This design was run with a modified .lib file in place of the original IHP SG13G2 PDK's. Gate delays, capacitances and power were changed (see the excerpt below), so these are not the results of the original IHP SG13G2. The PDK's .lef, .gds and wire RC files are unchanged.

===== src/rtl/wb_pkg.sv =====
// ---------------------------------------------------------------------------
// wb_pkg
// Shared types and default sizes for the eviction write buffer.
//   wb_state_t : drain state machine states (WB_IDLE, WB_BUSY)
//   wb_entry_t : one buffered eviction {addr, data} at the default widths
//   WB_*       : default address/data widths and buffer depth
// ---------------------------------------------------------------------------
package wb_pkg;

    localparam int WB_ADDRSIZE = 32;
    localparam int WB_DATASIZE = 32;
    localparam int WB_DEPTH    = 4;

    typedef enum logic {
        WB_IDLE = 1'b0,
        WB_BUSY = 1'b1
    } wb_state_t;

    typedef struct packed {
        logic [WB_ADDRSIZE-1:0] addr;
        logic [WB_DATASIZE-1:0] data;
    } wb_entry_t;

endpackage


===== src/rtl/wb_fifo.sv =====
// ---------------------------------------------------------------------------
// wb_fifo
// Circular entry store for the eviction write buffer.
// Ports:
//   clk, rst_n             : clock, asynchronous active-low reset
//   push, push_addr/data   : append an entry at the tail
//   pop                    : retire the head entry
//   upd, upd_pos, upd_data : overwrite the data of the entry upd_pos places
//                            behind the head (used for coalescing)
//   head_addr, head_data   : oldest entry
//   ent_addr, ent_data     : all entries flattened in age order (slot 0 = head)
//   ent_valid              : per-slot valid mask matching ent_addr/ent_data
//   full, empty, count     : occupancy, derived from the registered count
// ---------------------------------------------------------------------------
module wb_fifo
    import wb_pkg::*;
#(
    parameter int ADDRSIZE = WB_ADDRSIZE,
    parameter int DATASIZE = WB_DATASIZE,
    parameter int DEPTH    = WB_DEPTH,
    parameter int PTRSIZE  = $clog2(DEPTH)
) (
    input  logic                         clk,
    input  logic                         rst_n,
    input  logic                         push,
    input  logic [ADDRSIZE-1:0]          push_addr,
    input  logic [DATASIZE-1:0]          push_data,
    input  logic                         pop,
    input  logic                         upd,
    input  logic [PTRSIZE-1:0]           upd_pos,
    input  logic [DATASIZE-1:0]          upd_data,
    output logic [ADDRSIZE-1:0]          head_addr,
    output logic [DATASIZE-1:0]          head_data,
    output logic [DEPTH*ADDRSIZE-1:0]    ent_addr,
    output logic [DEPTH*DATASIZE-1:0]    ent_data,
    output logic [DEPTH-1:0]             ent_valid,
    output logic                         full,
    output logic                         empty,
    output logic [PTRSIZE:0]             count
);

    logic [ADDRSIZE-1:0] addr_mem [DEPTH];
    logic [DATASIZE-1:0] data_mem [DEPTH];
    logic [PTRSIZE-1:0]  wr_ptr;
    logic [PTRSIZE-1:0]  rd_ptr;
    logic                do_push;
    logic                do_pop;
    logic [PTRSIZE-1:0]  idx;

    // Occupancy comes from the count so a full buffer and an empty one
    // are never confused when the pointers coincide.
    assign full    = (count == (PTRSIZE+1)'(DEPTH));
    assign empty   = (count == '0);
    assign do_push = push && !full;
    assign do_pop  = pop && !empty;

    always_ff @(posedge clk or negedge rst_n) begin
        if (!rst_n) begin
            wr_ptr <= '0;
            rd_ptr <= '0;
            count  <= '0;
        end else begin
            if (do_push) wr_ptr <= wr_ptr + PTRSIZE'(1);
            if (do_pop)  rd_ptr <= rd_ptr + PTRSIZE'(1);
            count <= count + (PTRSIZE+1)'(do_push) - (PTRSIZE+1)'(do_pop);
        end
    end

    // Storage is not reset: slots outside the valid window are never observed.
    always_ff @(posedge clk) begin
        if (do_push) begin
            addr_mem[wr_ptr] <= push_addr;
            data_mem[wr_ptr] <= push_data;
        end
        if (upd) begin
            data_mem[rd_ptr + upd_pos] <= upd_data;
        end
    end

    assign head_addr = addr_mem[rd_ptr];
    assign head_data = data_mem[rd_ptr];

    // Present entries oldest-first so the lookup can let newer slots win.
    always_comb begin
        ent_addr  = '0;
        ent_data  = '0;
        ent_valid = '0;
        idx       = '0;
        for (int k = 0; k < DEPTH; k++) begin
            idx = rd_ptr + PTRSIZE'(k);
            ent_addr[k*ADDRSIZE +: ADDRSIZE] = addr_mem[idx];
            ent_data[k*DATASIZE +: DATASIZE] = data_mem[idx];
            ent_valid[k] = ((PTRSIZE+1)'(k) < count);
        end
    end

endmodule


===== src/rtl/evict_write_buffer.sv =====
// ---------------------------------------------------------------------------
// evict_write_buffer
// Queues dirty words evicted by the data cache and drains them to memory
// with a req/ack handshake; offers a combinational lookup so a miss can be
// served from a pending eviction.
// Ports:
//   clk, rst_n                  : clock, asynchronous active-low reset
//   evict, evaddr, evdata       : eviction from the cache
//   ev_ready                    : eviction can be accepted (= !full)
//   lookup_addr                 : miss address to search for
//   lookup_hit, lookup_data     : newest pending match (data 0 on no hit)
//   mem_req, mem_addr, mem_wdata: write request to memory (head entry)
//   mem_ack                     : memory accepted the write
//   empty, full, count          : buffer occupancy
// Build option: EVICT_COALESCE_EN merges an eviction into a pending entry
// with the same address instead of appending a duplicate.
// ---------------------------------------------------------------------------
module evict_write_buffer
    import wb_pkg::*;
#(
    parameter int ADDRSIZE = WB_ADDRSIZE,
    parameter int DATASIZE = WB_DATASIZE,
    parameter int DEPTH    = WB_DEPTH,
    parameter int PTRSIZE  = $clog2(DEPTH)
) (
    input  logic                clk,
    input  logic                rst_n,
    input  logic                evict,
    input  logic [ADDRSIZE-1:0] evaddr,
    input  logic [DATASIZE-1:0] evdata,
    output logic                ev_ready,
    input  logic [ADDRSIZE-1:0] lookup_addr,
    output logic                lookup_hit,
    output logic [DATASIZE-1:0] lookup_data,
    output logic                mem_req,
    output logic [ADDRSIZE-1:0] mem_addr,
    output logic [DATASIZE-1:0] mem_wdata,
    input  logic                mem_ack,
    output logic                empty,
    output logic                full,
    output logic [PTRSIZE:0]    count
);

    wb_state_t                  state;
    wb_state_t                  state_next;
    logic                       load_req;
    logic                       pop;
    logic                       accept;
    logic                       push;
    logic                       upd;
    logic                       co_hit;
    logic [PTRSIZE-1:0]         co_pos;
    logic [ADDRSIZE-1:0]        head_addr;
    logic [DATASIZE-1:0]        head_data;
    logic [DEPTH*ADDRSIZE-1:0]  ent_addr;
    logic [DEPTH*DATASIZE-1:0]  ent_data;
    logic [DEPTH-1:0]           ent_valid;

    wb_fifo #(
        .ADDRSIZE (ADDRSIZE),
        .DATASIZE (DATASIZE),
        .DEPTH    (DEPTH),
        .PTRSIZE  (PTRSIZE)
    ) u_fifo (
        .clk       (clk),
        .rst_n     (rst_n),
        .push      (push),
        .push_addr (evaddr),
        .push_data (evdata),
        .pop       (pop),
        .upd       (upd),
        .upd_pos   (co_pos),
        .upd_data  (evdata),
        .head_addr (head_addr),
        .head_data (head_data),
        .ent_addr  (ent_addr),
        .ent_data  (ent_data),
        .ent_valid (ent_valid),
        .full      (full),
        .empty     (empty),
        .count     (count)
    );

    // Acceptance looks only at the pre-edge full flag, so a pop on the same
    // edge never frees room for an eviction.
    assign ev_ready = !full;
    assign accept   = evict && !full;
    assign push     = accept && !co_hit;
    assign upd      = accept && co_hit;

`ifdef EVICT_COALESCE_EN
    // Newest matching entry wins; the head being written to memory is left
    // alone so mem_wdata cannot change under an outstanding request.
    always_comb begin
        co_hit = 1'b0;
        co_pos = '0;
        for (int k = 0; k < DEPTH; k++) begin
            if (ent_valid[k] && ent_addr[k*ADDRSIZE +: ADDRSIZE] == evaddr &&
                !(k == 0 && state == WB_BUSY)) begin
                co_hit = 1'b1;
                co_pos = PTRSIZE'(k);
            end
        end
    end
`else
    assign co_hit = 1'b0;
    assign co_pos = '0;
`endif

    always_ff @(posedge clk or negedge rst_n) begin
        if (!rst_n) begin
            state <= WB_IDLE;
        end else begin
            state <= state_next;
        end
    end

    // IDLE launches a request as soon as anything is queued; BUSY waits
    // for the ack, pops, and returns to IDLE (one bubble cycle per entry).
    always_comb begin
        state_next = state;
        load_req   = 1'b0;
        pop        = 1'b0;
        case (state)
            WB_IDLE: begin
                if (!empty) begin
                    state_next = WB_BUSY;
                    load_req   = 1'b1;
                end
            end
            WB_BUSY: begin
                if (mem_ack) begin
                    state_next = WB_IDLE;
                    pop        = 1'b1;
                end
            end
            default: state_next = WB_IDLE;
        endcase
    end

    // mem_req follows the state register so reset removes it immediately.
    assign mem_req = (state == WB_BUSY);

    // When an eviction coalesces into the head on the same edge the request
    // is launched, forward the new data so the stale word is never written.
    always_ff @(posedge clk or negedge rst_n) begin
        if (!rst_n) begin
            mem_addr  <= '0;
            mem_wdata <= '0;
        end else if (load_req) begin
            mem_addr  <= head_addr;
            mem_wdata <= (upd && co_pos == '0) ? evdata : head_data;
        end
    end

    // Later slots are newer, so the last match in the scan is the newest.
    always_comb begin
        lookup_hit  = 1'b0;
        lookup_data = '0;
        for (int k = 0; k < DEPTH; k++) begin
            if (ent_valid[k] && ent_addr[k*ADDRSIZE +: ADDRSIZE] == lookup_addr) begin
                lookup_hit  = 1'b1;
                lookup_data = ent_data[k*DATASIZE +: DATASIZE];
            end
        end
    end

endmodule


===== config.mk =====
export PLATFORM = ihp-sg13g2
export DESIGN_NAME = evict_write_buffer
export DESIGN_NICKNAME = d
export VERILOG_FILES = /design/src/rtl/wb_pkg.sv /design/src/rtl/wb_fifo.sv /design/src/rtl/evict_write_buffer.sv
export SDC_FILE = /design/constraint.sdc
export NUM_CORES = 1
export LEC_CHECK = 0
export CAP_MARGIN = 20
export CORE_UTILIZATION = 40
export CTS_BUF_LIST = sg13g2_buf_8 sg13g2_buf_16
export DETAILED_ROUTE_END_ITERATION = 16
export DONT_BUFFER_PORTS = 1
export HOLD_SLACK_MARGIN = 0.03
export LIB_FILES = /design/modified/sg13g2_stdcell_typ_1p20V_25C.lib
export SYNTH_ARGS = -nofsm -noshare
export SYNTH_HDL_FRONTEND = slang
export SYNTH_SLANG_ARGS = --single-unit

===== constraint.sdc =====
create_clock -name clk -period 2.7 [get_ports clk]
set_input_delay 0.135 -clock clk [delete_from_list [all_inputs] [get_ports clk]]
set_output_delay 0.135 -clock clk [all_outputs]
set_load 0.1 [all_outputs]

===== ihp-sg13g2_excerpts/config.mk =====
# Excerpt of ihp-sg13g2/config.mk
# A value set with ?= is a default, which the design's own settings replace.
export DONT_USE_CELLS += \
sg13g2_lgcp_1 \
sg13g2_sighold \
sg13g2_slgcp_1 \
sg13g2_dfrbp_2
export IO_PLACER_V ?= Metal2
export IO_PLACER_H ?= Metal3
export MIN_ROUTING_LAYER    ?= Metal2
export MAX_ROUTING_LAYER    ?= Metal5

===== ihp-sg13g2_excerpts/tech.lef =====
# Excerpt of ihp-sg13g2/lef/sg13g2_tech.lef
LAYER Metal2
  TYPE ROUTING ;
  DIRECTION VERTICAL ;
  PITCH 0.48 ;
  WIDTH 0.20 ;
END Metal2
LAYER Metal3
  TYPE ROUTING ;
  DIRECTION HORIZONTAL ;
  PITCH 0.42 ;
  WIDTH 0.20 ;
END Metal3
LAYER Metal4
  TYPE ROUTING ;
  DIRECTION VERTICAL ;
  PITCH 0.48 ;
  WIDTH 0.20 ;
END Metal4
LAYER Metal5
  TYPE ROUTING ;
  DIRECTION HORIZONTAL ;
  PITCH 0.42 ;
  WIDTH 0.20 ;
END Metal5
# Excerpt of ihp-sg13g2/lef/sg13g2_stdcell.lef
SITE CoreSite
  CLASS CORE ;
  SIZE 0.48 BY 3.78 ;
END CoreSite

===== ihp-sg13g2_excerpts/setRC.tcl =====
# Excerpt of ihp-sg13g2/setRC.tcl
# Resistance in kohm and capacitance in pF, per um of wire. Final timing uses extracted values instead.
set_layer_rc -layer Metal2 -resistance 2.53519E-03 -capacitance 1.69121E-04
set_layer_rc -layer Metal3 -resistance 1.54329E-03 -capacitance 1.82832E-04
set_layer_rc -layer Metal4 -resistance 6.31424E-04 -capacitance 1.66454E-04
set_layer_rc -layer Metal5 -resistance 6.84051E-04 -capacitance 8.57431E-05
set_wire_rc -signal -resistance 2.07259E-03 -capacitance 1.73072E-04
set_wire_rc -clock -resistance 2.48603E-03 -capacitance 1.44812E-04

===== ihp-sg13g2_excerpts/modified/cells.lib =====
/* Modified .lib (not the original IHP SG13G2 values) */
/* Excerpt of the modified library that the flow read. Cells: for some kinds of gate, the type with
   the most instances after synthesis of run 1. Some cells of the worst setup path after layout of
   run 1 are included. Some of that path's arcs have their delay table, with only the index points
   near the path's slews and loads. Where several tables fit an arc's edges, the slowest sets its
   delay; tables that set no delay on this path are left out. Further tables are examples, with
   their first few index points only. Everything else is left out. */
/* /design/modified/sg13g2_stdcell_typ_1p20V_25C.lib (modified) */
library (sg13g2_stdcell_typ_1p20V_25C) {
  delay_model : table_lookup;
  capacitive_load_unit (1,pf);
  leakage_power_unit : "1pW";
  time_unit : "1ns";
  voltage_unit : "1V";
  nom_voltage : 1.2;
  power_lut_template (POWER_7x7ds1) {
    variable_1 : input_transition_time;
    variable_2 : total_output_net_capacitance;
  }
  lu_table_template (TIMING_DELAY_7x7ds1) {
    variable_1 : input_net_transition;
    variable_2 : total_output_net_capacitance;
  }
  power_lut_template (passive_POWER_7x1ds1) {
    variable_1 : input_transition_time;
  }
  cell (sg13g2_a21o_1) {
    area : 12.7008;
    pin (X) {
      direction : "output";
      function : "((A1*A2)+B1)";
      timing () {
        related_pin : "B1";
        timing_sense : positive_unate;
        timing_type : combinational;
        when : "(A1 * !A2)";
        cell_fall (TIMING_DELAY_7x7ds1) {
          index_1 ("0.0186, 0.0966, 0.174");
          index_2 ("0.001, 0.0234, 0.039");
          values ( \
            "0.101858, 0.174871, 0.215492", \
            "0.138482, 0.211915, 0.252895", \
            "0.165159, 0.240308, 0.281507" \
          );
        }
      }
    }
    pin (A1) {
      direction : "input";
      capacitance : 0.00236429;
      rise_capacitance : 0.00235768;
      fall_capacitance : 0.00237092;
    }
    pin (A2) {
      direction : "input";
      capacitance : 0.00244239;
      rise_capacitance : 0.00248071;
      fall_capacitance : 0.00240405;
    }
    pin (B1) {
      direction : "input";
      capacitance : 0.00228952;
      rise_capacitance : 0.00234549;
      fall_capacitance : 0.00223356;
    }
  }
  cell (sg13g2_a21oi_1) {
    area : 9.072;
    cell_leakage_power : 124.78;
    pin (Y) {
      direction : "output";
      function : "!((A1*A2)+B1)";
    }
    pin (A1) {
      direction : "input";
      capacitance : 0.00262211;
      rise_capacitance : 0.00259775;
      fall_capacitance : 0.00264647;
    }
    pin (A2) {
      direction : "input";
      capacitance : 0.00265306;
      rise_capacitance : 0.00269336;
      fall_capacitance : 0.00261275;
    }
    pin (B1) {
      direction : "input";
      capacitance : 0.00250411;
      rise_capacitance : 0.00256546;
      fall_capacitance : 0.00244278;
    }
  }
  cell (sg13g2_and3_1) {
    area : 12.7008;
    pin (X) {
      direction : "output";
      function : "(A*B*C)";
      timing () {
        related_pin : "B";
        timing_sense : positive_unate;
        timing_type : combinational;
        cell_rise (TIMING_DELAY_7x7ds1) {
          index_1 ("0.0966, 0.174");
          index_2 ("0.001, 0.0234");
          values ( \
            "0.116803, 0.185372", \
            "0.1373, 0.207368" \
          );
        }
      }
    }
    pin (A) {
      direction : "input";
      capacitance : 0.00230751;
      rise_capacitance : 0.00230103;
      fall_capacitance : 0.00231398;
    }
    pin (B) {
      direction : "input";
      capacitance : 0.00228811;
      rise_capacitance : 0.00232644;
      fall_capacitance : 0.00224978;
    }
    pin (C) {
      direction : "input";
      capacitance : 0.00229546;
      rise_capacitance : 0.00234472;
      fall_capacitance : 0.0022462;
    }
  }
  cell (sg13g2_and4_1) {
    area : 14.5152;
    cell_leakage_power : 123.046;
    pin (X) {
      direction : "output";
      function : "(A*B*C*D)";
    }
    pin (A) {
      direction : "input";
      capacitance : 0.00215649;
      rise_capacitance : 0.00214432;
      fall_capacitance : 0.00216866;
    }
    pin (B) {
      direction : "input";
      capacitance : 0.00227117;
      rise_capacitance : 0.00230254;
      fall_capacitance : 0.00223979;
    }
    pin (C) {
      direction : "input";
      capacitance : 0.00226698;
      rise_capacitance : 0.00230682;
      fall_capacitance : 0.00222714;
    }
    pin (D) {
      direction : "input";
      capacitance : 0.00227423;
      rise_capacitance : 0.00232266;
      fall_capacitance : 0.00222579;
    }
  }
  cell (sg13g2_buf_1) {
    area : 7.2576;
    cell_leakage_power : 116.936;
    pin (X) {
      direction : "output";
      function : "A";
      timing () {
        related_pin : "A";
        timing_sense : positive_unate;
        timing_type : combinational;
        cell_rise (TIMING_DELAY_7x7ds1) {
          index_1 ("0.0186, 0.0966");
          index_2 ("0.0234, 0.039, 0.0648");
          values ( \
            "0.0853331, 0.117579, 0.170806", \
            "0.110429, 0.142727, 0.195871" \
          );
        }
      }
    }
    pin (A) {
      direction : "input";
      capacitance : 0.00294241;
      rise_capacitance : 0.00298055;
      fall_capacitance : 0.00290427;
    }
  }
  cell (sg13g2_dfrbpq_1) {
    area : 48.9888;
    cell_leakage_power : 449.254;
    pin (Q) {
      direction : "output";
      function : "IQ";
    }
    pin (CLK) {
      direction : "input";
      capacitance : 0.00246502;
      rise_capacitance : 0.00264272;
      fall_capacitance : 0.00225769;
      internal_power () {
        rise_power (passive_POWER_7x1ds1) {
          index_1 ("0.0186, 0.0966");
          values ( \
            "0.0178958, 0.01727" \
          );
        }
      }
    }
    pin (D) {
      direction : "input";
      capacitance : 0.00126346;
      rise_capacitance : 0.00125448;
      fall_capacitance : 0.00127245;
    }
    pin (RESET_B) {
      direction : "input";
      capacitance : 0.00452713;
      rise_capacitance : 0.00453597;
      fall_capacitance : 0.00451976;
    }
    ff (IQ,IQN) {
      clear : "RESET_B'";
      clocked_on : "CLK";
      next_state : "D";
    }
  }
  cell (sg13g2_dfrbpq_2) {
    area : 50.8032;
    pin (Q) {
      direction : "output";
      function : "IQ";
      timing () {
        related_pin : "CLK";
        timing_sense : non_unate;
        timing_type : rising_edge;
        cell_fall (TIMING_DELAY_7x7ds1) {
          index_1 ("0.0186, 0.0966");
          index_2 ("0.0468, 0.078");
          values ( \
            "0.263544, 0.303862", \
            "0.306675, 0.347037" \
          );
        }
      }
    }
    pin (CLK) {
      direction : "input";
      capacitance : 0.00247336;
      rise_capacitance : 0.00265137;
      fall_capacitance : 0.00226568;
    }
    pin (D) {
      direction : "input";
      capacitance : 0.00126672;
      rise_capacitance : 0.00125786;
      fall_capacitance : 0.00127558;
    }
    pin (RESET_B) {
      direction : "input";
      capacitance : 0.00456634;
      rise_capacitance : 0.00457556;
      fall_capacitance : 0.00455866;
    }
    ff (IQ,IQN) {
      clear : "RESET_B'";
      clocked_on : "CLK";
      next_state : "D";
    }
  }
  cell (sg13g2_inv_1) {
    area : 5.4432;
    cell_leakage_power : 85.0543;
    pin (Y) {
      direction : "output";
      function : "!(A)";
    }
    pin (A) {
      direction : "input";
      capacitance : 0.00375636;
      rise_capacitance : 0.00382415;
      fall_capacitance : 0.00368858;
    }
  }
  cell (sg13g2_inv_8) {
    area : 18.144;
    pin (Y) {
      direction : "output";
      function : "!(A)";
      timing () {
        related_pin : "A";
        timing_sense : negative_unate;
        timing_type : combinational;
        cell_rise (TIMING_DELAY_7x7ds1) {
          index_1 ("0.0186, 0.0966");
          index_2 ("0.001, 0.1872");
          values ( \
            "0.0146985, 0.0761651", \
            "0.0270446, 0.114313" \
          );
        }
      }
    }
    pin (A) {
      direction : "input";
      capacitance : 0.0294104;
      rise_capacitance : 0.0299363;
      fall_capacitance : 0.0288846;
    }
  }
  cell (sg13g2_mux2_1) {
    area : 18.144;
    cell_leakage_power : 369.509;
    pin (X) {
      direction : "output";
      function : "(!S*A0)+(S*A1)";
      timing () {
        related_pin : "S";
        timing_sense : negative_unate;
        timing_type : combinational;
        when : "(A0 * !A1)";
        cell_fall (TIMING_DELAY_7x7ds1) {
          index_1 ("0.0186, 0.0966, 0.174");
          index_2 ("0.001, 0.0234");
          values ( \
            "0.1095, 0.1617", \
            "0.135874, 0.188018", \
            "0.15268, 0.204731" \
          );
        }
      }
      internal_power () {
        related_pin : "S";
        rise_power (POWER_7x7ds1) {
          index_1 ("0.0186, 0.0966, 0.174");
          index_2 ("0.001, 0.0234, 0.039");
          values ( \
            "0.0120721, 0.0125783, 0.0126149", \
            "0.0119506, 0.0124312, 0.0125088", \
            "0.0119091, 0.0122955, 0.0123774" \
          );
        }
      }
    }
    pin (A0) {
      direction : "input";
      capacitance : 0.00316983;
      rise_capacitance : 0.00321823;
      fall_capacitance : 0.00312141;
    }
    pin (A1) {
      direction : "input";
      capacitance : 0.00328846;
      rise_capacitance : 0.00333667;
      fall_capacitance : 0.00324024;
    }
    pin (S) {
      direction : "input";
      capacitance : 0.00575735;
      rise_capacitance : 0.00581011;
      fall_capacitance : 0.00570459;
    }
  }
  cell (sg13g2_nand2_1) {
    area : 7.2576;
    cell_leakage_power : 75.5584;
    pin (Y) {
      direction : "output";
      function : "!(A*B)";
      timing () {
        related_pin : "A";
        timing_sense : negative_unate;
        timing_type : combinational;
        cell_rise (TIMING_DELAY_7x7ds1) {
          index_1 ("0.0186, 0.0966");
          index_2 ("0.001, 0.0234, 0.039");
          values ( \
            "0.0190831, 0.0729627, 0.109281", \
            "0.0367127, 0.108791, 0.146404" \
          );
        }
      }
    }
    pin (A) {
      direction : "input";
      capacitance : 0.00259734;
      rise_capacitance : 0.00263488;
      fall_capacitance : 0.0025598;
    }
    pin (B) {
      direction : "input";
      capacitance : 0.00268031;
      rise_capacitance : 0.00278643;
      fall_capacitance : 0.00257418;
    }
  }
  cell (sg13g2_nor2_1) {
    area : 7.2576;
    cell_leakage_power : 100.337;
    pin (Y) {
      direction : "output";
      function : "!(A+B)";
    }
    pin (A) {
      direction : "input";
      capacitance : 0.00288865;
      rise_capacitance : 0.00286157;
      fall_capacitance : 0.00291572;
    }
    pin (B) {
      direction : "input";
      capacitance : 0.00277311;
      rise_capacitance : 0.00284313;
      fall_capacitance : 0.00270307;
    }
  }
  cell (sg13g2_nor4_1) {
    area : 10.8864;
    pin (Y) {
      direction : "output";
      function : "!(A+B+C+D)";
      timing () {
        related_pin : "C";
        timing_sense : negative_unate;
        timing_type : combinational;
        cell_rise (TIMING_DELAY_7x7ds1) {
          index_1 ("0.0186, 0.0966");
          index_2 ("0.001, 0.0234");
          values ( \
            "0.0859156, 0.320802", \
            "0.106978, 0.343541" \
          );
        }
      }
    }
    pin (A) {
      direction : "input";
      capacitance : 0.00283741;
      rise_capacitance : 0.00280478;
      fall_capacitance : 0.00287004;
    }
    pin (B) {
      direction : "input";
      capacitance : 0.00285285;
      rise_capacitance : 0.00284418;
      fall_capacitance : 0.00286151;
    }
    pin (C) {
      direction : "input";
      capacitance : 0.00282371;
      rise_capacitance : 0.00283686;
      fall_capacitance : 0.00281056;
    }
    pin (D) {
      direction : "input";
      capacitance : 0.00269096;
      rise_capacitance : 0.00277824;
      fall_capacitance : 0.00260369;
    }
  }
  cell (sg13g2_o21ai_1) {
    area : 9.072;
    cell_leakage_power : 97.5128;
    pin (Y) {
      direction : "output";
      function : "!((A1+A2)*B1)";
      timing () {
        related_pin : "A1";
        timing_sense : negative_unate;
        timing_type : combinational;
        cell_rise (TIMING_DELAY_7x7ds1) {
          index_1 ("0.0186, 0.0966, 0.174");
          index_2 ("0.001, 0.0234, 0.039");
          values ( \
            "0.0741941, 0.248226, 0.367392", \
            "0.105837, 0.284196, 0.403676", \
            "0.126411, 0.314979, 0.434897" \
          );
        }
      }
    }
    pin (A1) {
      direction : "input";
      capacitance : 0.00374242;
      rise_capacitance : 0.00384524;
      fall_capacitance : 0.0036396;
    }
    pin (A2) {
      direction : "input";
      capacitance : 0.00370807;
      rise_capacitance : 0.00391557;
      fall_capacitance : 0.00350056;
    }
    pin (B1) {
      direction : "input";
      capacitance : 0.00356269;
      rise_capacitance : 0.00366258;
      fall_capacitance : 0.0034628;
    }
  }
  cell (sg13g2_or4_1) {
    area : 14.5152;
    cell_leakage_power : 188.646;
    pin (X) {
      direction : "output";
      function : "(A+B+C+D)";
      timing () {
        related_pin : "D";
        timing_sense : positive_unate;
        timing_type : combinational;
        cell_rise (TIMING_DELAY_7x7ds1) {
          index_1 ("0.0186, 0.0966");
          index_2 ("0.0234, 0.039");
          values ( \
            "0.11026, 0.148955", \
            "0.144077, 0.182919" \
          );
        }
      }
    }
    pin (A) {
      direction : "input";
      capacitance : 0.00222555;
      rise_capacitance : 0.00223688;
      fall_capacitance : 0.00221422;
    }
    pin (B) {
      direction : "input";
      capacitance : 0.00214755;
      rise_capacitance : 0.00217774;
      fall_capacitance : 0.00211737;
    }
    pin (C) {
      direction : "input";
      capacitance : 0.00211938;
      rise_capacitance : 0.00216322;
      fall_capacitance : 0.00207554;
    }
    pin (D) {
      direction : "input";
      capacitance : 0.00204877;
      rise_capacitance : 0.00213845;
      fall_capacitance : 0.00195909;
    }
  }
  cell (sg13g2_tiehi) {
    area : 7.2576;
    cell_leakage_power : 60.3887;
    pin (L_HI) {
      direction : "output";
      function : "1";
    }
  }
  cell (sg13g2_xnor2_1) {
    area : 14.5152;
    cell_leakage_power : 134.389;
    pin (Y) {
      direction : "output";
      function : "!(A^B)";
      internal_power () {
        related_pin : "B";
        rise_power (POWER_7x7ds1) {
          index_1 ("0.0186, 0.0966, 0.174");
          index_2 ("0.001, 0.0234");
          values ( \
            "0.0146366, 0.0145757", \
            "0.0140161, 0.0143062", \
            "0.0140264, 0.0143319" \
          );
        }
      }
    }
    pin (A) {
      direction : "input";
      capacitance : 0.00652128;
      rise_capacitance : 0.00655978;
      fall_capacitance : 0.00648278;
    }
    pin (B) {
      direction : "input";
      capacitance : 0.00590244;
      rise_capacitance : 0.00592715;
      fall_capacitance : 0.00587773;
    }
  }
  cell (sg13g2_xor2_1) {
    area : 14.5152;
    pin (X) {
      direction : "output";
      function : "(A^B)";
      timing () {
        related_pin : "B";
        timing_sense : positive_unate;
        timing_type : combinational;
        when : "!A";
        cell_fall (TIMING_DELAY_7x7ds1) {
          index_1 ("0.0186, 0.0966");
          index_2 ("0.001, 0.0234");
          values ( \
            "0.0744873, 0.130526", \
            "0.103204, 0.160571" \
          );
        }
      }
    }
    pin (A) {
      direction : "input";
      capacitance : 0.00666451;
      rise_capacitance : 0.00674383;
      fall_capacitance : 0.00658518;
    }
    pin (B) {
      direction : "input";
      capacitance : 0.00595731;
      rise_capacitance : 0.00605145;
      fall_capacitance : 0.00586316;
    }
  }
}

# results with the modified .lib
After elaboration in Yosys (flattened, before gate mapping)
Memory sizes are Yosys's and may differ from the RTL's.
Cells that the tools add are included.
Word-level totals
  flip-flop bits (word level): 72
  word-level logic and storage cells: 50
  memory bits (writable): 256
  memories kept: 2
  input port bits: 100
  output and inout port bits: 104
Operators by class
  order comparisons: 4
  add/subtract/negate cells: 6
  reductions and logical operators: 10
  equality and inequality tests: 5
  mux-type cells: 16
  bitwise logic cells: 1
Memories
  u_fifo.addr_mem: depth 4, width 32, rd ports 4, clocked after memory_dff 0, wr ports 1, line wb_fifo.sv:42  | logic [ADDRSIZE-1:0] addr_mem [DEPTH];
  u_fifo.data_mem: depth 4, width 32, rd ports 4, clocked after memory_dff 0, wr ports 1, line wb_fifo.sv:43  | logic [DATASIZE-1:0] data_mem [DEPTH];
Operator list (number)
  32-bit == test: 4
  32-bit two-way mux: 4
  1-bit two-way mux: 11
  1-bit logical AND: 7
  1-bit by 3-bit < comparator with 1-bit output, first input constant: 2
  2-bit by 3-bit < comparator with 1-bit output, first input constant: 2
  2-bit by 1-bit adder with 2-bit output, second input constant: 2
  2-bit adder, second input constant: 2
  3-bit by 1-bit adder with 3-bit output: 1
  3-bit == test, second input constant: 1
  3-bit zero test: 1
  3-bit by 1-bit subtractor with 3-bit output: 1
  1-bit zero test: 2
  1-bit one-hot mux with 2 select lines: 1
  1-bit NOT: 1

Longest topological paths before layout
Gate-level depths: netlist of run 1.
An unclocked memory read counts as a cell.
  depth after elaboration: 7
  gate-level depth with buffers: 15

Hierarchy
From an unflattened synthesis of run 1, not the netlist that was laid out.
Second synthesis, totals
  cells, all modules: 2129
  area, all modules: 41486.3 um^2
Modules (own cells, without submodules)
  wb_fifo: area an instance 31742.9 um^2, cells an instance 1533, times used 1
  evict_write_buffer: area an instance 9743.3 um^2, cells an instance 596, times used 1

Worst setup path before layout of run 1
Ideal clock, no wire load.
  kind: register -> output
  start point: reg u_fifo.count[0]
  end point: out lookup_data[1]
  buffers on the path: 4
  path slack: 521 ps
  stages on the path, launching flop included: 12
  arrival time: 2044 ps
  cell sequence: dfrbpq_1 > buf_1 > nor3_1 > buf_1 > a21oi_1 > nand4_1 > nor4_2 > and4_1 > buf_4 > buf_8 > and4_1 > or4_1
Between the ends
  cells in the longest elaborated chain, start to end: 6
RTL lines
  start, declared: line wb_fifo.sv:39  | output logic [PTRSIZE:0] count
  start signal, assigned: line wb_fifo.sv:65  | count <= count + (PTRSIZE+1)'(do_push) - (PTRSIZE+1)'(do_pop);
  1-bit by 3-bit < comparator with 1-bit output: line wb_fifo.sv:93  | ent_valid[k] = ((PTRSIZE+1)'(k) < count);
  1-bit logical AND: line evict_write_buffer.sv:161  | if (ent_valid[k] && ent_addr[k*ADDRSIZE +: ADDRSIZE] == lookup_addr) begin
  32-bit two-way mux (3 in series): line evict_write_buffer.sv:161
  32-bit two-way mux *: line evict_write_buffer.sv:161
  end, declared: line evict_write_buffer.sv:34  | output logic [DATASIZE-1:0] lookup_data,
Mark *: on every way between the ends. The rest lies on a longest branch, timed or not.

Worst setup path in the final report of run 1
  start point: reg u_fifo.rd_ptr[0]
  end point: out lookup_data[0]
Between the ends
  cells in the longest elaborated chain, start to end: 7
RTL lines
  start, declared: line wb_fifo.sv:45  | logic [PTRSIZE-1:0] rd_ptr;
  start signal, assigned: line wb_fifo.sv:64  | if (do_pop) rd_ptr <= rd_ptr + PTRSIZE'(1);
  2-bit by 1-bit adder with 2-bit output / memory 4 x 32 bit (equally long branches)
  memory 4 x 32 bit / 32-bit == test (equally long branches)
  32-bit == test / 1-bit logical AND (equally long branches): line evict_write_buffer.sv:161
  1-bit logical AND / 32-bit two-way mux (equally long branches): line evict_write_buffer.sv:161
  32-bit two-way mux (2 in series): line evict_write_buffer.sv:161
  32-bit two-way mux *: line evict_write_buffer.sv:161
Marks and branches as above.

Cells and area after synthesis of run 1, for the excerpt's cell types
Instances and area
  mux2_1: number 637, area 11557.7 um^2
  dfrbpq_1: number 328, area 16068.3 um^2
  nand2_1: number 152, area 1103.2 um^2
  buf_1: number 90, area 653.2 um^2
  xnor2_1: number 87, area 1262.8 um^2
  a21oi_1: number 52, area 471.7 um^2
  nor2_1: number 51, area 370.1 um^2
  and4_1: number 39, area 566.1 um^2
  inv_1: number 36, area 196.0 um^2
  or4_1: number 35, area 508.0 um^2
  and3_1: number 33, area 419.1 um^2
  o21ai_1: number 33, area 299.4 um^2
  xor2_1: number 19, area 275.8 um^2
  nor4_1: number 12, area 130.6 um^2
  a21o_1: number 3, area 38.1 um^2
  inv_8: number 1, area 18.1 um^2
  tiehi: number 1, area 7.3 um^2
  other types (20): number 307, area 5547.6 um^2
  all cells: number 1916, area 39493.2 um^2

Cell delays on the worst setup path of the routed design of run 1
Loads are pin plus wire capacitance. Wire resistance can move a delay away from a plain table lookup.
Launch
  kind: register -> output
  clock arrival at the launching flip-flop: 0.2197 ns
Arcs
  dfrbpq_2: arc CLK -> Q, edges rise -> fall, input wire delay 0.0000 ns, slew at the input 0.0192 ns, fanout 8, load 0.0479 pF, cell delay 0.2647 ns, output arrival 0.4844 ns
  buf_4: arc A -> X, edges fall -> fall, input wire delay 0.0002 ns, slew at the input 0.0949 ns, fanout 8, load 0.0844 pF, cell delay 0.1160 ns, output arrival 0.6007 ns
  inv_8: arc A -> Y, edges fall -> rise, input wire delay 0.0007 ns, slew at the input 0.0591 ns, fanout 8, load 0.0469 pF, cell delay 0.0393 ns, output arrival 0.6407 ns
  buf_1: arc A -> X, edges rise -> rise, input wire delay 0.0009 ns, slew at the input 0.0331 ns, fanout 8, load 0.0541 pF, cell delay 0.1524 ns, output arrival 0.7939 ns
  buf_2: arc A -> X, edges rise -> rise, input wire delay 0.0015 ns, slew at the input 0.1665 ns, fanout 5, load 0.0383 pF, cell delay 0.1286 ns, output arrival 0.9240 ns
  mux2_1: arc S -> X, edges rise -> fall, input wire delay 0.0010 ns, slew at the input 0.0663 ns, fanout 1, load 0.0075 pF, cell delay 0.1407 ns, output arrival 1.0657 ns
  xor2_1: arc B -> X, edges fall -> fall, input wire delay 0.0001 ns, slew at the input 0.0368 ns, fanout 1, load 0.0159 pF, cell delay 0.1184 ns, output arrival 1.1842 ns
  a21o_1: arc B1 -> X, edges fall -> fall, input wire delay 0.0004 ns, slew at the input 0.1000 ns, fanout 1, load 0.0144 pF, cell delay 0.1834 ns, output arrival 1.3680 ns
  nor4_1: arc C -> Y, edges fall -> rise, input wire delay 0.0002 ns, slew at the input 0.0686 ns, fanout 2, load 0.0087 pF, cell delay 0.1804 ns, output arrival 1.5487 ns
  and4_1: arc D -> X, edges rise -> rise, input wire delay 0.0001 ns, slew at the input 0.1784 ns, fanout 4, load 0.0443 pF, cell delay 0.2992 ns, output arrival 1.8480 ns
  buf_8: arc A -> X, edges rise -> rise, input wire delay 0.0020 ns, slew at the input 0.1746 ns, fanout 8, load 0.0564 pF, cell delay 0.1032 ns, output arrival 1.9533 ns
  buf_1: arc A -> X, edges rise -> rise, input wire delay 0.0033 ns, slew at the input 0.0344 ns, fanout 8, load 0.0403 pF, cell delay 0.1247 ns, output arrival 2.0812 ns
  and3_1: arc B -> X, edges rise -> rise, input wire delay 0.0002 ns, slew at the input 0.1254 ns, fanout 1, load 0.0044 pF, cell delay 0.1349 ns, output arrival 2.2164 ns
  or4_1: arc D -> X, edges rise -> rise, input wire delay 0.0000 ns, slew at the input 0.0344 ns, fanout 1, load 0.0236 pF, cell delay 0.1172 ns, output arrival 2.3336 ns
  buf_8: arc A -> X, edges rise -> rise, input wire delay 0.0007 ns, slew at the input 0.0928 ns, fanout 1, load 0.1031 pF, cell delay 0.0972 ns, output arrival 2.4315 ns
End of the path
  arrival time: 2.4327 ns
  required time: 2.5650 ns
  path slack: 0.1323 ns

# results with the modified .lib
==> metrics list, run 1 <==
* Detailed Route Iter0 Violations: 953
* Sort of element at the end of the critical path: primary output
* Required time of the critical path: 2.57 ns
* Yosys warning count: 1
- Share of the yosys chip area belonging to registers: 40.7%
- The via count of the first global-routing pass is 16600.
* Data arrival time of the critical path: 2.43 ns
* Metal4 wire len: 4090 um
- Maximum fanout along the worst path: 8
- For this run, the total global-route usage over all layers was measured as 9.43%.
- Total number of tap cells: 0
- CTS H-Tree Depth: 3
* Number of diodes added for antenna fixing: 0
- The flow ran to the end, and the final reports show no timing, DRC or antenna violations.
- The detailed router placed 16300 vias in this run.
- Number of buffers created by CTS: 50
* CP max stage cell: and4_1
- The tree is rooted in a buf_16.
- Effective utilization at floorplan: 40.6%
- First-pass GRT wire length: 132000 um
* Placed Instances: 2263
* Width of the die: 349 um
* Port Buf Inserts: 0
* Busiest layer in global routing: Metal2
* Number of non-filler instances in the completed layout: 2392
- Tightest Pin Transition: 0.628 ns
- The worst hold path belongs to the class input pin to async pin.
- The clock reaches the later pin of the worst-skew pair after 0.22 ns.
- The routed design could run at a clock period as short as 2.57 ns.
- Max Clk Rate: 0.389 GHz
* Number of setup violations in the final report: 0
* Metal2 track utilization from global routing: 22.3%
- Post-DR wirelength/cell: 37.7 um
* Core ar.: 97300 sq um
- In this run the vertical extent of the chip is 349 um.
- After clock tree synthesis, the clock-pin slew on the worst setup and hold paths is 0.02 ns.
- Mean instance size in the synthesized netlist: 20.6 sq um
- Traced cell by cell, the critical path runs through buf_4, inv_8, buf_1, buf_2, mux2_1, xor2_1, a21o_1, nor4_1, and4_1, buf_8, buf_1, and3_1, or4_1, buf_8.
- Clock skew: 0.00636 ns
- Count of different cell masters after synthesis: 37
- The detailed router put a total of 44700 um of wire on Metal2.
- Critical path's largest stage delay: 0.30 ns
- Dividing the final minimum period by the clock period gives 95.1%.
* Summed instance area of the synthesized netlist: 39500 sq um
* Number of top-level pins: 204
- Startpoint Class: flop
* Number of design rule violations left after detail routing: 0
- After detailed routing, the number of vias per cell comes to 6.81.
- Count of clock tree sinks: 328
- The congestion estimate from routability-driven global placement came to 0.530.
- Count of state elements after synthesis: 328
- The analysis attributes to cell leakage a power of 3780 nW.
- The critical path contains buffers and inverters numbering 7 combined.
- Antenna Nets Post-Route: 0
- The worst pin sits at a relative slew slack of 75.0%.
- Global-route congestion overflow total: 0
- Hold Violations, Final: 0
- The tool flagged a number of max-cap violations equal to 0.
* Power density relative to cell area: 900 nW/um^2
- In the global route stage, Metal4 resource usage came out at 0.421%.
* Post-route cell area: 45400 sq um
- The completed layout was analyzed and its total power is 40.9 mW.
- Final routed wirelength across all metal layers: 90200 um
- Area overhead of the layout relative to synthesis: 15.0%
* Crit path max-delay family: buffers and inverters
- Fraction of the core area covered by cells at the end of the flow: 46.7%
- Clock tree from TritonCTS: done
* First-pass iteration count of the detailed router: 5
- The number of max-fanout violations in the final report is 0.
- After detailed placement, the total cell area comes to 41600 sq um.
- Number of antenna violations at the first check in global routing: 0
* Worst-case vdd ir drop: 12600 uV
- Wire segments on Metal3 add up to 41300 um in the final route.
- Maximum buffer depth of the clock tree: 3
- GR Metal3 Demand/Resource: 15.6%
* Post-route setup TNS: 0 ns
* Layout net count: 2487
- The final number of max-transition violations came to 0.
- Synth Flop Type: dfrbpq_1
- Synth Instances: 1916
* Area of the die: 122000 sq um
* Type of the setup path with the least slack: flop to primary output
- Once detailed placement completed, the half-perimeter wirelength came to 72900 um.
- Placement Rows: 82
* Fraction of final layout cells sized beyond drive strength 1: 7.78%
- Maximum number of pins on one net before global-route repair: 73
-- power breakdown --
group          internal [mW]  total [mW]  switching (mW)
Combinational           9.29        15.0            5.73
Sequential              16.3        19.5            3.24
Clock                   4.67        6.30            1.63
Total                   30.3        40.9            10.6
-- Yosys cell counts (8+ instances only) --
library cell  count  share of area [%]
a21oi_1          52                1.2
nor4_1           12               0.33
nand4_1          22               0.61
nand2_1         152                2.8
and4_1           39                1.4
or4_1            35                1.3
buf_8            17                1.0
nor3_1           14               0.32
a221oi_1         43                1.6
xnor2_1          87                3.2
mux2_2            8               0.40
buf_16           18                2.1
buf_4            19               0.70
buf_2            27               0.62
buf_1            90                1.7
inv_1            36               0.50
a22oi_1          22               0.60
or2_1            14               0.32
o21ai_1          33               0.76
mux2_1          637                 29
xor2_1           19               0.70
nand3_1          16               0.37
nor2_1           51               0.94
dfrbpq_1        328                 41
mux4_1           43                4.1
and2_1           17               0.39
and3_1           33                1.1
-- flip-flops by register name (all words and copies together) (netlist names) --
name / flops
u_fifo.addr_mem: 128
u_fifo.data_mem: 128
mem_addr: 32
mem_wdata: 32
u_fifo.count: 3
u_fifo.rd_ptr: 2
u_fifo.wr_ptr: 2
mem_req: 1
-- area by class of cell --
cell class / instances / area [sq um]
fillers: 5434 / 51900
clock buffers: 57 / 2590
tie cells: 256 / 1860
flip-flops and latches: 328 / 16100
repair buffers: 335 / 3840
inverters: 38 / 221
multi-input cells: 1378 / 20800
-- final timing paths --
check / from / endpoint / slack, ns / cells past startpoint
min: rst_n / mem_wdata[24]$_DFFE_PN0P_ / 0.04 / 0
max reg2reg: u_fifo.count[2]$_DFF_PN0_ / u_fifo.data_mem[1][22]$_DFFE_PP_ / 0.62 / 9
min reg2reg: u_fifo.addr_mem[0][19]$_DFFE_PP_ / u_fifo.addr_mem[0][19]$_DFFE_PP_ / 0.34 / 1
max in group asynchronous: rst_n / mem_addr[7]$_DFFE_PN0P_ / 2.56 / 0
min in group clk: evict / u_fifo.count[2]$_DFF_PN0_ / 0.09 / 2
max: u_fifo.rd_ptr[0]$_DFFE_PN0P_ / lookup_data[0] / 0.13 / 14
-- per-stage QoR --
step	setup slack (ns)	hold slack (ns)
2_1_floorplan	0.521	0.247
3_3_place_gp	0.0188	0.253
3_5_place_dp	-0.0191	0.253
4_1_cts	0.00503	0.0437
5_1_grt	-0.0313	0.0585
6_report	0.132	0.0442
-- repair_timing --
| item | CTS | global route |
|---|---|---|
| hold endpoints to repair | 256 | 0 |
| setup endpoints to repair | 32 | 32 |
| hold buffers | 64 | 0 |
| resized for setup | 15 | 32 |
| pin swaps | 8 | 16 |
| setup buffers | 5 | 3 |
-- cell usage in the layout (no fill, tap or decap), types with 36 or more instances in the layout --
master         Yosys  routed
a21oi_1           52      51
a221oi_1          43      43
and4_1            39      36
buf_1             90     172
buf_16            18      57
buf_2             27      43
buf_8             17      38
dfrbpq_1         328     326
dlygate4sd3_1      0      64
inv_1             36      36
mux2_1           637     634
mux4_1            43      43
nand2_1          152     150
nor2_1            51      51
tiehi              1     256
xnor2_1           87      87
-- logic make-up after synthesis --
family	synth area share (%)
muxes	33.8
xor gates and xnor gates	3.90
AOI/OAI and AO/OA	4.31
DFF	40.7
other	0.0184
and+or+nand+nor	10.7
buffers and inverters	6.62
-- per-layer routing --
layer / vias up / part of all wire [%]
Metal1: 7998 / -
Metal2: 7687 / 50
Metal3: 585 / 46
Metal4: 13 / 4.5
Metal5: - / 0.087
Power figures use the tool's default switching activity.
==> run 2: changes to the inputs <==
--- a/config.mk
+++ b/config.mk
@@ -6,4 +6,5 @@
 export NUM_CORES = 1
 export LEC_CHECK = 0
+export ABC_CLOCK_PERIOD_IN_PS = 2700
 export CAP_MARGIN = 20
 export CORE_UTILIZATION = 40
==> constraint.sdc (replaced) <==
create_clock -name clk -period 2.7 [get_ports clk]
set_input_delay 0.405 -clock clk [delete_from_list [all_inputs] [get_ports clk]]
set_output_delay 0.405 -clock clk [all_outputs]
set_load 0.1 [all_outputs]
# results with the modified .lib
==> run 2 against run 1 <==
The flow now finishes with violations (negative setup slack). Cell area shrank 0.89%. Core utilization shrank 0.42 points. Power grew 1.1%. Die area is the same. Maximum frequency shrank 9.0%. Count of clock-buffer cells in the layout is the same. Via count shrank 0.18%. Highest routed layer unchanged.
==> metrics list, run 2 (synthesized netlist as in run 1, its figures left out) <==
- Slew Limit Headroom: 75.8% (+0.83 points)
* Count of clock tree sinks: 328 (unchanged)
- Number of non-filler instances in the completed layout: 2351 (-1.7%)
- The worst endpoint data arrival time was 2.42 ns (about the same).
- Setup repair after global routing could not meet its margin everywhere.
* Post-DR wirelength/cell: 39.5 um (+4.9%)
- The die width was 349 um (unchanged).
- The maximum level of the CTS H-tree was 3 (unchanged).
- CP max stage cell: a221oi_1
- The worst hold path belongs to the class input pin to flop.
* Routability Congestion: 0.570 (+7.5%)
* Power density relative to cell area: 918 nW/um^2 (+2.0%)
* Placed Instances: 2269 (+0.27%)
* Area of the die: 122000 sq um (unchanged)
- Layout net count: 2446 (-1.6%)
- The number of DRC markers after the initial detailed-route iteration came to 1135 (+19%).
- The number of port buffers is 0 (unchanged).
- Maximum buffer depth of the clock tree: 3 (unchanged)
* Worst path setup slack after routing: -0.122 ns (-0.255 ns)
* Worst-case vdd ir drop: 14100 uV (+12%)
- The overall power came to 41.3 mW (+1.1%).
- Total number of tap cells: 0 (unchanged)
- The largest driver fanout on the critical path came to 8 (unchanged).
* Failing checks: negative setup slack
- The worst path required time came to 2.30 ns (-0.27 ns).
- Hold Violations, Final: 0 (unchanged)
- The final number of max-transition violations was 0 (unchanged).
- Compared with the post-synthesis result, the final layout area differs by 14.0%.
- The portion of the clock cycle consumed by the worst path in the final layout is 105% (+9.4 points).
* Sort of element at the end of the critical path: primary output
* Tightest Pin Transition: 0.607 ns (-0.0208 ns)
- The share of layout cells above drive strength 1 is 8.63% (+0.86 points).
* Vertical extent of the die: 349 um (unchanged)
- Most frequent cells in the layout: 635 x mux2_1, 326 x dfrbpq_1, 256 x tiehi
- Traced cell by cell, the critical path runs through buf_8, buf_1, buf_8, mux2_1, xnor2_1, buf_2, nand3_1, a221oi_1, and4_1, nand2_1, buf_4, buf_2, buf_1, a221oi_1, or4_1, buf_8.
* Fin crit period: 2.82 ns (+0.255 ns)
- The row count came to 82 (unchanged).
- The cell that appears most often on the critical path is buf_8.
* Core ar.: 97300 sq um (unchanged)
- Effective utilization at floorplan: 40.6% (unchanged)
- Maximum number of pins on one net before global-route repair: 73 (unchanged)
* Clock slew at the register clock pins of the worst setup and hold paths: 0.02 ns (about the same)
- First-pass GRT wire length: 134000 um (+2.0%)
- Number of design rule violations left after detail routing: 0 (unchanged)
- TritonCTS built the clock tree.
* Via count of the first global-routing pass: 16500 (-0.87%)
* Number of antenna violations at the first check in global routing: 0 (unchanged)
- Number of buffers created by CTS: 50 (unchanged)
- The utilization after layout came to 46.3% (-0.42 points).
* Registers with the highest flip-flop counts: u_fifo.addr_mem: 128 flops, u_fifo.data_mem: 128 flops
- Critical path's largest stage delay: 0.28 ns (-0.02 ns)
- Cell leakage power: 3800 nW (+0.29%)
- CTS Root Cell: buf_16
- Pins over their fanout limit: 0 (unchanged)
* Final routed wirelength across all metal layers: 93000 um (+3.1%)
- Max Clk Rate: 0.354 GHz (-9.0%)
* Antenna Nets Post-Route: 0 (unchanged)
* Later-pin clock latency in the skew report: 0.22 ns (about the same)
* Clock skew: 0.00574 ns (-0.000616 ns)
- The total of max-cap violations was 0 (unchanged).
- The worst hold slack was 0.298 ns (+0.254 ns).
- Leaving out fill and tap cells, the most frequent cell in the layout is mux2_1.
* Number of diodes added for antenna fixing: 0 (unchanged)
- The routed via count divided by cell count came to 6.91 (+1.6%).
- The worst setup path is of the flop to primary output kind.
* Global-route congestion overflow total: 0 (unchanged)
- Number of setup violations in the final report: 32 (+32)
- First-pass iteration count of the detailed router: 5 (unchanged)
- The via total after detailed routing came to 16300 (-0.18%).
- Post-detail-place hpwl: 74300 um (+1.9%)
* Startpoint Class: flop
- The I/O pin total is 204 (unchanged).
- The flow ran to the end, but the final reports show violations.
- GR Util All Layers: 9.68% (+0.25 points)
[run 2: cell count changes in the layout (fill, tap and decap cells not counted), moves of 3 or more]
| cell | change |
|---|---|
| dlygate4sd3_1 | -64 |
| buf_1 | +10 |
| buf_16 | +8 |
| buf_8 | +8 |
| buf_2 | -4 |
| a21oi_1 | -3 |
| a21oi_2 | +3 |
[run 2: final cells by class]
cell class | count | area, sq um
inverters | 38 | 221
flip-flops and latches | 328 | 16100
tie cells | 256 | 1860
clock buffers | 57 | 2590
fillers | 5514 | 52300
repair buffers | 294 | 3400
multi-input cells | 1378 | 20900
[run 2: timing repair]
item / 4_1_cts / 5_1_grt
setup endpoints to repair: 33 / 32
gates resized for setup: 70 / 17
pin swaps: 48 / 23
setup buffers: 20 / 5
hold buffers: 0 / 0
[run 2: where the power goes]
part / switching (mW) / internal (mW) / total, mW
Combinational: 5.89 / 9.55 / 15.4
Sequential: 3.25 / 16.3 / 19.6
Clock: 1.64 / 4.67 / 6.32
[run 2: worst paths after layout]
check                                                      start  slack, ns  depth (start not counted)                               end
worst max-delay path                u_fifo.rd_ptr[1]$_DFFE_PN0P_      -0.12                         16                    lookup_data[6]
worst min-delay path                                   evaddr[2]       0.30                          1   u_fifo.addr_mem[1][2]$_DFFE_PP_
worst max register to register         u_fifo.count[2]$_DFF_PN0_       0.51                          8  u_fifo.addr_mem[3][14]$_DFFE_PP_
worst min register to register  u_fifo.data_mem[2][26]$_DFFE_PP_       0.34                          1  u_fifo.data_mem[2][26]$_DFFE_PP_
max in group asynchronous                                  rst_n       2.31                          0          mem_addr[30]$_DFFE_PN0P_
min in group asynchronous                                  rst_n       0.31                          0         mem_wdata[24]$_DFFE_PN0P_
[run 2: per-stage QoR]
stage	instance area (sq um)	setup TNS (ns)	setup slack, ns
2_1_floorplan	41300	0	0.251
3_3_place_gp	41700	-9.12	-0.344
3_5_place_dp	41700	-9.97	-0.376
4_1_cts	44800	-1.01	-0.0553
5_1_grt	45000	-5.92	-0.215
6_report	45000	-2.85	-0.122
[run 2: worst max-delay path: cells and delay by family (launching register included)]
kind	cells	cell delay [ns]
compound gates	2	0.44
xor+xnor	1	0.08
buf+inv	8	0.71
flops	1	0.24
mux	1	0.13
simple gates	4	0.59
[run 2: routing by layer]
| metal | GRT usage, % | routed length [um] |
|---|---|---|
| Metal2 | 23.0 | 46200 |
| Metal5 | 0 | 196 |
| Metal4 | 0.252 | 3800 |
| Metal3 | 16.1 | 42800 |
==> run 3: changes to the inputs <==
- ABC_CLOCK_PERIOD_IN_PS: 2700 -> 2600
- clock period: 2.7 -> 2.6 ns (I/O delays scaled with it)
# results with the modified .lib
==> run 3 against run 2 <==
The flow still finishes with violations (negative setup slack). Sequential power rose by 4%. Non-clock buffer count rose by 5. Hold slack got worse by 0.024 ns.
==> metrics list, run 3 (synthesized netlist as in run 1, its figures left out) <==
- Routability Congestion: 0.556 (-2.5%)
- The count of TritonRoute iterations in the first routing pass was 5 (unchanged).
- Via density per instance: 6.79 (-1.8%)
* Slew Limit Headroom: 75.8% (about the same)
- Fraction of final layout cells sized beyond drive strength 1: 9.93% (+1.3 points)
- The worst setup path is launched from a flop.
* Worst hold path depth: 1 (unchanged)
- The post-DP HPWL is 73700 um (-0.71%).
- The final setup TNS was -2.44 ns (+0.414 ns).
- Via Count: 16000 (-1.6%)
- Area overhead of the layout relative to synthesis: 14.5%
- Clock tree from TritonCTS: done
- Status: finished with violations
* Width of the die: 349 um (unchanged)
- Worst path setup slack after routing: -0.104 ns (+0.0179 ns)
- Maximum number of pins on one net before global-route repair: 73 (unchanged)
* Fraction of the core area covered by cells at the end of the flow: 46.5% (+0.20 points)
- The floorplan die area was 122000 sq um (unchanged).
- Clock slew at the register clock pins of the worst setup and hold paths: 0.02 ns (about the same)
- Area after DPL: 41900 sq um (+0.54%)
- The total CTS buffers is 50 (unchanged).
* Maximum fanout along the worst path: 8 (unchanged)
* Tightest Pin Transition: 0.607 ns (+0.000384 ns)
- Type of the setup path with the least slack: flop to primary output
* Power density relative to cell area: 947 nW/um^2 (+3.2%)
- The number of DRC violations after detailed routing came to 0 (unchanged).
* Cell leakage power: 3790 nW (about the same)
* Antenna Nets Post-Route: 0 (unchanged)
- The number of tap cells added at floorplan was 0 (unchanged).
* CTS H-Tree Depth: 3 (unchanged)
- The number of failing hold endpoints at the final stage was 0 (unchanged).
- Effective utilization at floorplan: 40.6% (unchanged)
* Register Area: 16100 sq um (about the same)
- CTS Root Cell: buf_16
- The final layout net count came to 2451 (+0.20%).
- The number of buffers on the longest clock path was 3 (unchanged).
* Count of clock tree sinks: 328 (unchanged)
- STA classifies the critical path endpoint as a primary output.
- Worst-case vdd ir drop: 14500 uV (+3.2%)
- The count of placed standard cells including taps is 2275 (+0.26%).
- For this run, the top clock speed supported by timing is 0.370 GHz.
- Multi-input gate area: 20900 sq um (about the same)
* Port Buf Inserts: 0 (unchanged)
- Number of antenna violations at the first check in global routing: 0 (unchanged)
* Vertical extent of the die: 349 um (unchanged)
- Later-pin clock latency in the skew report: 0.23 ns (about the same)
- The library cell used most frequently in the layout, excluding fill and tap cells, is mux2_1.
- The row count was 82 (unchanged).
* Pins Over Slew Limit: 0 (unchanged)
- RSZ-0062 raised after global routing: yes
- The number of max-fanout violations in the final report was 0 (unchanged).
* Failing checks: negative setup slack
- In the finished design, the share of the clock period the worst path needs comes to 104%.
- Fin crit period: 2.70 ns
* GR Util All Layers: 9.59% (-0.092 points)
- The number of DRC markers after the initial detailed-route iteration is 937 (-17%).
- The final antenna diode count is 0 (unchanged).
- The filler-free cell count of the finished design came to 2356 (+0.21%).
- The global-route wire length before repair is 133000 um (-0.79%).
- The cell depth of the worst flop-to-flop path is 9 (+1).
* Maximum capacitance violations: 0 (unchanged)
* Final routed wirelength across all metal layers: 91600 um (-1.4%)
- The worst clock skew was 0.0160 ns (+0.0103 ns).
- Registers with the highest flip-flop counts: u_fifo.addr_mem: 128 flops, u_fifo.data_mem: 128 flops
- The layout filler cell count came to 5452 (-1.1%).
* Number of setup violations in the final report: 32 (unchanged)
* Required time of the critical path: 2.21 ns (-0.09 ns)
- The total grt overflow is 0 (unchanged).
- The core area is 97300 sq um (unchanged).
* Most frequent cells in the layout: 633 x mux2_1, 327 x dfrbpq_1, 256 x tiehi
- Post-route cell area: 45200 sq um (+0.43%)
- The average detailed-routed wire length per instance was 38.9 um (-1.6%).
- Worst min-delay path class: input pin to flop
- The worst endpoint data arrival time was 2.31 ns (-0.11 ns).
* Number of top-level pins: 204 (unchanged)
- The via count of the first global-routing pass is 16700 (+0.99%).
## run 3: per-layer routing
metal / wire, um / global-route usage, %
Metal2: 46000 / 22.5
Metal3: 41900 / 15.9
Metal4: 3510 / 0.528
Metal5: 161 / 0.0449
## run 3: per-stage QoR
stage / setup WS [ns] / power (mW) / hold slack, ns
after floorplan: 0.166 / 33.0 / 0.321
after global placement: -0.193 / 35.4 / 0.331
after detailed placement: -0.197 / 35.7 / 0.335
after CTS: -0.115 / 42.7 / 0.226
after global routing: -0.248 / 44.2 / 0.221
final: -0.104 / 42.8 / 0.274
## run 3: final cells by class
type | instances | share of cell area (%)
multi-input combinational | 1378 | 46.2
sequential | 328 | 35.5
clock buffer | 57 | 5.72
inverter | 38 | 0.490
tie | 256 | 4.11
timing repair buffer | 299 | 7.91
## run 3: power by group
group / internal (mW) / total [mW] / switching, mW
combinational: 9.94 / 16.0 / 6.02
sequential: 16.9 / 20.3 / 3.36
clock: 4.85 / 6.57 / 1.71
total: 31.7 / 42.8 / 11.1
## run 3: final timing paths
path / slack (ns) / to / from
setup / recovery: -0.10 / lookup_data[26] / u_fifo.rd_ptr[1]$_DFFE_PN0P_
max in group asynchronous: 2.19 / mem_addr[26]$_DFFE_PN0P_ / rst_n
setup reg to reg: 0.68 / u_fifo.addr_mem[0][4]$_DFFE_PP_ / u_fifo.count[1]$_DFF_PN0_
hold reg to reg: 0.34 / u_fifo.data_mem[3][5]$_DFFE_PP_ / u_fifo.data_mem[3][5]$_DFFE_PP_
min in group asynchronous: 0.29 / mem_wdata[28]$_DFFE_PN0P_ / rst_n
hold / removal: 0.27 / u_fifo.addr_mem[0][18]$_DFFE_PP_ / evaddr[18]
## run 3: timing repair
item                                    4_1_cts  5_1_grt
resized for setup                            75       20
endpoints found under the setup margin       33       33
setup buffers                                18        7
pin swaps                                    54       17
hold buffers                                  0        0
## run 3: worst max-delay path, stage by stage (launching register included)
cell	delay, ns
dfrbpq_2	0.22
buf_8	0.09
buf_16	0.06
buf_16	0.04
mux2_2	0.17
a221oi_1	0.19
o21ai_1	0.14
a221oi_1	0.16
and4_1	0.21
a22oi_1	0.19
buf_8	0.12
buf_8	0.06
buf_8	0.05
and3_1	0.06
or4_1	0.22
buf_8	0.10
